==> config.mk <==
export PLATFORM = asap7
export DESIGN_NAME = gray_fifo_ptr
export DESIGN_NICKNAME = d
export VERILOG_FILES = /design/src/rtl/gray_pkg.sv /design/src/rtl/gray_sync.sv /design/src/rtl/gray_fifo_ptr.sv
export SDC_FILE = /design/constraint.sdc
export NUM_CORES = 1
export LEC_CHECK = 0
export BUFFER_PORTS_ARGS = -buffer_cell BUFx2_ASAP7_75t_R
export CORE_MARGIN = 1
export CORE_UTILIZATION = 45
export CORNER = WC
export CTS_BUF_LIST = BUFx4_ASAP7_75t_R BUFx8_ASAP7_75t_R
export CTS_CLUSTER_SIZE = 28
export DETAILED_ROUTE_END_ITERATION = 12
export GPL_TIMING_DRIVEN = 1
export HOLD_SLACK_MARGIN = 3.0
export PLACE_DENSITY = 0.66
export SYNTH_ARGS = -nofsm -noshare
export SYNTH_HDL_FRONTEND = slang
export SYNTH_HIERARCHICAL = 1
export SYNTH_MINIMUM_KEEP_SIZE = 0
export SYNTH_SLANG_ARGS = --single-unit
==> constraint.sdc <==
# times in ps, capacitances in fF
create_clock -name clk -period 750 [get_ports clk]
set_input_delay 150 -clock clk [delete_from_list [all_inputs] [get_ports clk]]
set_output_delay 150 -clock clk [all_outputs]
set_load 1 [all_outputs]
==> src/rtl/gray_pkg.sv <==
// rtl/gray_pkg.sv - Gray/binary conversion helpers and pointer mode constants
package gray_pkg;

  // Widest pointer the helpers handle; callers zero-extend in and truncate out.
  localparam int GRAY_MAX_W = 32;

  localparam int MODE_WR = 0;
  localparam int MODE_RD = 1;

  // Zero-extension keeps the low bits exact for any narrower pointer.
  function automatic logic [GRAY_MAX_W-1:0] bin2gray(input logic [GRAY_MAX_W-1:0] b);
    return b ^ (b >> 1);
  endfunction

  // Prefix XOR from the MSB down; zero upper bits leave the low result intact.
  function automatic logic [GRAY_MAX_W-1:0] gray2bin(input logic [GRAY_MAX_W-1:0] g);
    logic [GRAY_MAX_W-1:0] b;
    b[GRAY_MAX_W-1] = g[GRAY_MAX_W-1];
    for (int i = GRAY_MAX_W - 2; i >= 0; i--) begin
      b[i] = b[i+1] ^ g[i];
    end
    return b;
  endfunction

endpackage

==> src/rtl/gray_sync.sv <==
// rtl/gray_sync.sv - multi-flop synchroniser for a peer-domain Gray pointer
module gray_sync #(
  parameter int WIDTH  = 5,
  parameter int STAGES = 2
) (
  input  logic             clk_i,
  input  logic             reset_i,
  input  logic [WIDTH-1:0] d_i,
  output logic [WIDTH-1:0] q_o
);

  logic [WIDTH-1:0] stage_q [STAGES];

  // Shift the asynchronous Gray value through the flop chain.
  always_ff @(posedge clk_i or posedge reset_i) begin
    if (reset_i) begin
      for (int s = 0; s < STAGES; s++) stage_q[s] <= '0;
    end else begin
      stage_q[0] <= d_i;
      for (int s = 1; s < STAGES; s++) stage_q[s] <= stage_q[s-1];
    end
  end

  assign q_o = stage_q[STAGES-1];

endmodule

==> src/rtl/gray_fifo_ptr.sv <==
// rtl/gray_fifo_ptr.sv - Gray-coded async FIFO pointer with level and full/empty flags
module gray_fifo_ptr
  import gray_pkg::*;
#(
  parameter int ADDR_W      = 4,
  parameter int SYNC_STAGES = 2,
  parameter int MODE        = 0,
  parameter int ALMOST_TH   = 2
) (
  input  logic              clk,
  input  logic              reset,
  input  logic              inc,
  input  logic [ADDR_W:0]   peer_gray,
  output logic [ADDR_W:0]   ptr_gray,
  output logic [ADDR_W:0]   ptr_bin,
  output logic [ADDR_W-1:0] addr,
  output logic [ADDR_W:0]   level,
  output logic              flag,
  output logic              almost,
  output logic              err_ovr
);

  localparam int PW = ADDR_W + 1;
  localparam int D  = 1 << ADDR_W;
  localparam logic [ADDR_W:0] DEPTH      = PW'(D);
  localparam logic [ADDR_W:0] TH_EMPTY   = PW'(ALMOST_TH);
  localparam logic [ADDR_W:0] TH_FULL    = PW'(D - ALMOST_TH);
  localparam logic            RST_FLAG   = (MODE == MODE_RD);
  localparam logic            RST_ALMOST = (MODE == MODE_RD) ? 1'b1 : (ALMOST_TH >= D);

  logic [ADDR_W:0] ptr_bin_q, ptr_bin_d;
  logic [ADDR_W:0] ptr_gray_q, ptr_gray_d;
  logic [ADDR_W:0] level_q, level_d;
  logic            flag_q, flag_d;
  logic            almost_q, almost_d;
  logic            err_ovr_q, err_ovr_d;
  logic [ADDR_W:0] psync_gray;
  logic [ADDR_W:0] psync_bin;
  logic            accept;

  gray_sync #(
    .WIDTH  (PW),
    .STAGES (SYNC_STAGES)
  ) u_sync (
    .clk_i   (clk),
    .reset_i (reset),
    .d_i     (peer_gray),
    .q_o     (psync_gray)
  );

  // Next pointer, occupancy and flags; a request while full/empty is dropped
  // against the registered flag, so a just-moved peer never rescues it.
  always_comb begin
    accept     = inc & ~flag_q;
    ptr_bin_d  = accept ? ptr_bin_q + PW'(1) : ptr_bin_q;
    ptr_gray_d = PW'(bin2gray(GRAY_MAX_W'(ptr_bin_d)));
    psync_bin  = PW'(gray2bin(GRAY_MAX_W'(psync_gray)));
    if (MODE == MODE_WR) begin
      level_d  = ptr_bin_d - psync_bin;
      flag_d   = (level_d == DEPTH);
      almost_d = (level_d >= TH_FULL);
    end else begin
      level_d  = psync_bin - ptr_bin_d;
      flag_d   = (level_d == '0);
      almost_d = (level_d <= TH_EMPTY);
    end
    err_ovr_d = inc & flag_q;
  end

  // Register pointer, Gray copy, occupancy and flags on the same edge.
  always_ff @(posedge clk or posedge reset) begin
    if (reset) begin
      ptr_bin_q  <= '0;
      ptr_gray_q <= '0;
      level_q    <= '0;
      flag_q     <= RST_FLAG;
      almost_q   <= RST_ALMOST;
      err_ovr_q  <= 1'b0;
    end else begin
      ptr_bin_q  <= ptr_bin_d;
      ptr_gray_q <= ptr_gray_d;
      level_q    <= level_d;
      flag_q     <= flag_d;
      almost_q   <= almost_d;
      err_ovr_q  <= err_ovr_d;
    end
  end

  assign ptr_bin  = ptr_bin_q;
  assign ptr_gray = ptr_gray_q;
  assign addr     = ptr_bin_q[ADDR_W-1:0];
  assign level    = level_q;
  assign flag     = flag_q;
  assign almost   = almost_q;
  assign err_ovr  = err_ovr_q;

`ifndef SYNTHESIS
  a_gray_step: assert property (@(posedge clk) disable iff (reset)
    $countones(ptr_gray_q ^ $past(ptr_gray_q)) <= 1)
    else $fatal(1, "gray_fifo_ptr: ptr_gray moved more than one bit");

  a_sync_step: assert property (@(posedge clk) disable iff (reset)
    $countones(psync_gray ^ $past(psync_gray)) <= 1)
    else $fatal(1, "gray_fifo_ptr: synchronised peer moved more than one bit");

  a_level_max: assert property (@(posedge clk) disable iff (reset)
    level_q <= DEPTH)
    else $fatal(1, "gray_fifo_ptr: level above depth");

  a_flag_cons: assert property (@(posedge clk) disable iff (reset)
    flag_q == ((MODE == MODE_WR) ? (level_q == DEPTH) : (level_q == '0)))
    else $fatal(1, "gray_fifo_ptr: flag disagrees with level");
`endif

endmodule

==> flow_metrics.py, run 1 <==
metrics = {
    "logic_synthesis": {
        "synth_area_um2": 22.6,
        "yosysWarningCount": 33,
        "ys_ff_latch": 27,
        "ys.flop_type": "DFFASRHQNx1",
        "ys_seq_area_share_pct": 45.2,
        "synth_top_area_share_pct": 45.2,
        "synthTopCellsByCount": "DFFASRHQNx1, INVx1, XNOR2x2, INVx3, BUFx2",
        "synth.most_common_cell": "DFFASRHQNx1",
        "ys_types": 36,
        "synthArstFlopShare_pct": 100,
        "synth_area_leader_cell": "DFFASRHQNx1",
        "syn_area_per_cell_um2": 0.152,
        "syn_inst": 149,
        "synth_area_leaders": "DFFASRHQNx1, XNOR2x2, INVx1, INVx3, BUFx2",
    },
    "cts": {
        "path_clk_slew_ps": 42,
        "clk_latency_ps": 78,
        "clockBufferDepth": 2,
        "h-tree-depth": 1,
        "cts_made_buffers": 3,
        "cts_tree": "done",
        "cts_root_buffer": "BUFx4",
        "ctsHoldBuffers": 0,
        "ctsResizeCount": 0,
        "postCtsSetupRepairBufs": 0,
        "clock-sinks": 27,
    },
    "drt": {
        "wire_per_inst_um": 1.36,
        "drtIter0Drc": 16,
        "vias": 1325,
        "route.final.wire_length_um": 334,
        "dr.pass1.iters": 3,
        "ant_nets": 0,
        "route.detailed.drc": 0,
        "avgViaCountPerCell": 5.39,
    },
    "min_path": {
        "hold_end": "u_sync/stage_q[7]",
        "min-delay-start": "peer_gray[2]",
        "hold_path_depth": 1,
        "hold_class": "primary input to flop",
    },
    "final_layout": {
        "layout.nets": 206,
        "fill_cells": 247,
        "multi_input_area_um2": 9.58,
        "diodes": 0,
        "drive_gt1_share_pct": 41.3,
        "layout-area-overhead-vs-synth_pct": 18.4,
        "register_area_um2": 10.2,
        "stdcell_count": 246,
    },
    "timing": {
        "relSlewSlack_pct": 28.0,
        "layout_min_cycle_time_ps": 716,
        "setup_slack_ps": 34.1,
        "clock.fmax_mhz": 1400,
        "tightest_slew_ps": 230,
        "hold_violations": 0,
        "fin_crit_sh_pct": 95.4,
        "finalSetupViolations": 0,
        "rsz0062_at_grt": "false",
        "finalClockSkew_ps": 5.14,
        "tns_ps": 0,
        "slew_violations": 0,
    },
    "pwr": {
        "ir_drop_v": 0.00138,
        "leakagePower_nw": 216,
        "power_density_nw_per_um2": 6880,
        "total_power_mw": 0.184,
    },
    "worst_setup_path": {
        "crit_family": "XOR/XNOR gates",
        "reg2reg_to": "flag",
        "critPathArrivalTime_ps": 767,
        "r2r_setup_slack_ps": 34,
        "crit_path_top_delay_cell": "DFFASRHQNx1",
        "cpPeakStageDelay_ps": 105,
        "r2r-start": "u_sync/q_o[4]",
        "critPathKind": "flop to flop",
        "cp_num_buf_inv": 2,
        "reg2regPathDepth": 12,
        "path_cells": "INVx3 -> XNOR2x1 -> XNOR2x1 -> XNOR2x2 -> XNOR2x2 -> NAND2x1 -> FAx1 -> INVx1 -> OA211x2 -> AO221x1 -> AOI22x1 -> AND5x2",
        "setup.worst_path.start_class": "flop",
        "crit_required_ps": 801,
        "endpoint_kind": "flop",
        "crit_fanout": 6,
    },
    "outcome": {
        "outcome": "complete, no violations",
    },
    "floorplan": {
        "dieArea_um2": 82.7,
        "fp.dieH_um": 9.09,
        "die_w_um": 9.09,
        "ios": 30,
        "rows": 25,
        "core_um2": 47.4,
        "initial_core_util_pct": 47.8,
    },
    "flow_run": {
        "cap_violations": 0,
    },
    "placement": {
        "dpl_worst_slack_ps": 38.9,
        "port_buffers": 29,
        "dp.cells": 242,
        "dpl.hpwl_um": 282,
        "gp_congestion": 0.482,
    },
    "global_routing": {
        "grt-ovfl-total": 0,
        "grtUsageTotal_pct": 5.42,
        "grt_pass1_wl_um": 538,
        "grt_max_degree": 18,
        "grt_pass1_vias": 1213,
    },
}
cells in the final DEF (no fill, tap or decap), drive strengths merged, types with 2 or more instances in the layout:
master and instances:
AND2 6, AND3 3, AND5 2, AO21 2, AO221 2, AO31 2
AOI21 2, AOI22 2, BUF 32, DFFASRHQN 27, INV 35, NAND2 8
NOR2 4, OA21 2, OA211 3, OAI21 3, OR2 2, OR3 7
TIEHI 27, XNOR2 15
how the worst max path moves through the flow:
| stage | startpoint | to | depth (start not counted) |
|---|---|---|---|
| global placement | u_sync/q_o[4] | flag | 12 |
| detailed placement | u_sync/q_o[4] | flag | 12 |
| finish | u_sync/q_o[4] | flag | 12 |
| CTS | u_sync/q_o[4] | flag | 12 |
| global route | u_sync/q_o[4] | flag | 12 |
| floorplan | u_sync/q_o[4] | flag | 14 |
cell families (layout without fill, tap and decap cells):
group / Yosys count / count (layout) / synth area share, %
buf+inv: 45 / 67 / 12.1
simple gates: 35 / 35 / 15.2
flops: 27 / 27 / 45.2
compound gates: 22 / 22 / 14.1
xor+xnor: 16 / 16 / 11.5
fa+ha+maj: 2 / 2 / 1.48
other cells: 2 / 27 / 0.386
where the power goes:
group / total [mW] / switching, mW / leakage (nW) / internal, mW
registers: 0.0559 / 0.00768 / 66.7 / 0.0481
clock network: 0.0156 / 0.00960 / 5.66 / 0.00597
logic: 0.113 / 0.0567 / 144 / 0.0560
stage by stage:
stage                     utilization, %  area (um2)  hold slack [ps]
after global placement              55.8        26.4             74.5
final                               56.6        26.8             65.2
after floorplan                        -        23.7             74.3
after detailed placement            55.8        26.4             75.3
after global routing                56.6        26.8             61.6
after CTS                           56.6        26.8             63.9
per-layer routing:
layer	wire length [um]	track usage [%]	up-vias
M7	0	0	-
M6	0	0	0
M5	17	2.71	0
M4	24	2.02	20
M3	185	12.1	53
M2	106	9.39	732
M1	-	-	520
registers in the layout, summed over array words and instances (netlist names):
| name | count |
|---|---|
| level | 5 |
| ptr_bin | 5 |
| u_sync/q_o | 5 |
| u_sync/stage_q | 5 |
| ptr_gray | 4 |
| almost | 1 |
| err_ovr | 1 |
| flag | 1 |
area by class of cell:
class | count | share of cell area (%)
multi-input combinational | 75 | 35.7
clock inverter | 1 | 0.218
inverter | 34 | 6.96
tie | 27 | 4.41
sequential | 27 | 38.2
clock buffer | 3 | 1.14
timing repair buffer | 29 | 7.89
tap | 50 | 5.44
Note: power is estimated with default switching activity, not from simulation.
==> run 2: changes to the inputs <==
--- a/config.mk
+++ b/config.mk
@@ -15,6 +15,7 @@
 export GPL_TIMING_DRIVEN = 1
 export HOLD_SLACK_MARGIN = 3.0
 export PLACE_DENSITY = 0.66
+export RECOVER_POWER = 100
 export SYNTH_ARGS = -nofsm -noshare
 export SYNTH_HDL_FRONTEND = slang
 export SYNTH_HIERARCHICAL = 1
==> constraint.sdc (replaced) <==
# times in ps, capacitances in fF
create_clock -name clk -period 871 [get_ports clk]
set_input_delay 174.2 -clock clk [delete_from_list [all_inputs] [get_ports clk]]
set_output_delay 174.2 -clock clk [all_outputs]
set_load 1 [all_outputs]
==> run 2 against run 1 <==
Power shrank 14%; clock-buffer cell count unchanged; core utilization shrank 0.22 points; clock power down 13%; sequential power shrank 14%; worst setup slack improved by 100 ps; critical path depth unchanged; global-route usage is the same; flip-flop and latch count did not move; highest routed layer unchanged.
==> flow_metrics.py, run 2 (same netlist as run 1, synthesis figures left out) <==
metrics = {
    "floorplan": {
        "rows": 25,
        "fp.dieH_um": 9.09,
        "dieArea_um2": 82.7,
        "die_w_um": 9.09,
        "core_um2": 47.4,
        "ios": 30,
        "initial_core_util_pct": 47.8,
    },
    "placement": {
        "gp_congestion": 0.482,
        "dpl.hpwl_um": 282,
        "port_buffers": 29,
    },
    "cts": {
        "cts_root_buffer": "BUFx4",
        "clock-sinks": 27,
        "path_clk_slew_ps": 42,
        "h-tree-depth": 1,
        "ctsHoldBuffers": 0,
        "cts_made_buffers": 3,
        "clockBufferDepth": 2,
        "postCtsSetupRepairBufs": 0,
        "clk_latency_ps": 78,
        "cts_tree": "done",
        "ctsResizeCount": 0,
    },
    "drt": {
        "wire_per_inst_um": 1.35,
        "route.final.wire_length_um": 332,
        "avgViaCountPerCell": 5.37,
        "vias": 1321,
        "drtIter0Drc": 15,
        "dr.pass1.iters": 4,
        "route.detailed.drc": 0,
        "ant_nets": 0,
    },
    "timing": {
        "rsz0062_at_grt": "false",
        "clock.fmax_mhz": 1360,
        "tightest_slew_ps": 230,
        "relSlewSlack_pct": 28.0,
        "tns_ps": 0,
        "layout_min_cycle_time_ps": 735,
        "finalClockSkew_ps": 5.07,
        "hold_violations": 0,
        "slew_violations": 0,
        "finalSetupViolations": 0,
        "finalHoldWorstSlack_ps": 74.0,
        "fin_crit_sh_pct": 84.4,
    },
    "pwr": {
        "power_density_nw_per_um2": 5930,
        "ir_drop_v": 0.00119,
        "leakagePower_nw": 214,
    },
    "final_layout": {
        "drive_gt1_share_pct": 38.8,
        "layout-area-overhead-vs-synth_pct": 17.9,
        "final_common_cell": "BUFx2",
        "final_cell_mix": "BUFx2, DFFASRHQNx1, TIEHIx1",
        "layout.nets": 206,
        "fill_cells": 250,
        "diodes": 0,
    },
    "worst_setup_path": {
        "cpPeakStageDelay_ps": 92,
        "setup.worst_path.start_class": "flop",
        "crit_family": "XOR/XNOR gates",
        "r2r_setup_slack_ps": 136,
        "path_cells": "INVx1 -> XNOR2x1 -> XNOR2x1 -> XNOR2x2 -> XNOR2x2 -> NAND2x1 -> FAx1 -> INVx1 -> OA211x2 -> AO221x1 -> AOI22x1 -> AND5x2",
        "crit_path_top_delay_cell": "DFFASRHQNx1",
        "cp_num_buf_inv": 2,
        "crit_required_ps": 923,
        "critPathKind": "flop to flop",
        "endpoint_kind": "flop",
        "crit_fanout": 6,
        "critPathArrivalTime_ps": 787,
    },
    "min_path": {
        "hold_class": "flop to flop",
    },
    "flow_run": {
        "cap_violations": 0,
    },
    "global_routing": {
        "grtUsageTotal_pct": 5.42,
        "use_m3_pct": 12.1,
        "grt-ovfl-total": 0,
        "grt_pass1_wl_um": 538,
        "grt_use_m2_pct": 9.39,
        "globalRoutem4Util_pct": 2.02,
        "grt_max_degree": 18,
        "grt_pass1_vias": 1213,
        "top_usage_layer": "M3",
    },
    "outcome": {
        "outcome": "complete, no violations",
    },
}
[run 2: cell types whose count changed in the layout (fill, tap and decap cells not counted)]
cell	change
OR4x1	+1
INVx3	-2
OR4x2	-1
INVx1	+4
INVx2	-2
[run 2: metrics by stage]
stage          instances  instance area (um2)  setup WS [ps]  power [mW]  utilization (%)
3_3_place_gp         242                 26.4            173       0.145             55.8
5_1_grt              246                 26.7            112       0.165             56.3
6_report             246                 26.7            136       0.158             56.3
2_1_floorplan        174                 23.7            156       0.129                -
4_1_cts              246                 26.8            153       0.160             56.6
3_5_place_dp         242                 26.4            160       0.147             55.8
[run 2: worst paths after layout]
path / start / end / depth (start not counted)
max: u_sync/q_o[4] / flag / 12
min: u_sync/stage_q[8] / u_sync/q_o[3] / 1
max reg2reg: u_sync/q_o[4] / flag / 12
min reg2reg: u_sync/stage_q[8] / u_sync/q_o[3] / 1
max in group asynchronous: reset / ptr_gray[0] / 2
min in group asynchronous: reset / u_sync/q_o[4] / 2
[run 2: power breakdown]
part,switching (mW),internal [mW]
Clock,0.00831,0.00514
Sequential,0.00636,0.0414
Combinational,0.0487,0.0480
Total,0.0634,0.0946
[run 2: final cells by class]
cell class                 instances  area (um2)  share of cell area, %
clock buffer                       3       0.306                   1.15
clock inverter                     1      0.0583                  0.218
inverter                          34        1.78                   6.66
multi-input combinational         75        9.56                   35.8
sequential                        27        10.2                   38.3
tap                               50        1.46                   5.46
tie                               27        1.18                   4.42
timing repair buffer              29        2.11                   7.92
[run 2: worst register-to-register path: cells and delay by family (launching register included)]
kind	cells	stage delay, ps
AOI/OAI and AO/OA	3	142
xor gates and xnor gates	4	242
adders and majority gates	1	52
buffers and inverters	2	95
DFF	1	92
and+or+nand+nor	2	85
[run 2: metal layers]
layer	up-vias	routed length, um	part of all wire (%)
M6	0	0	0
M3	55	183	55
M7	-	0	0
M4	19	23	6.9
M2	726	107	32
M1	521	-	-
M5	0	17	5.1
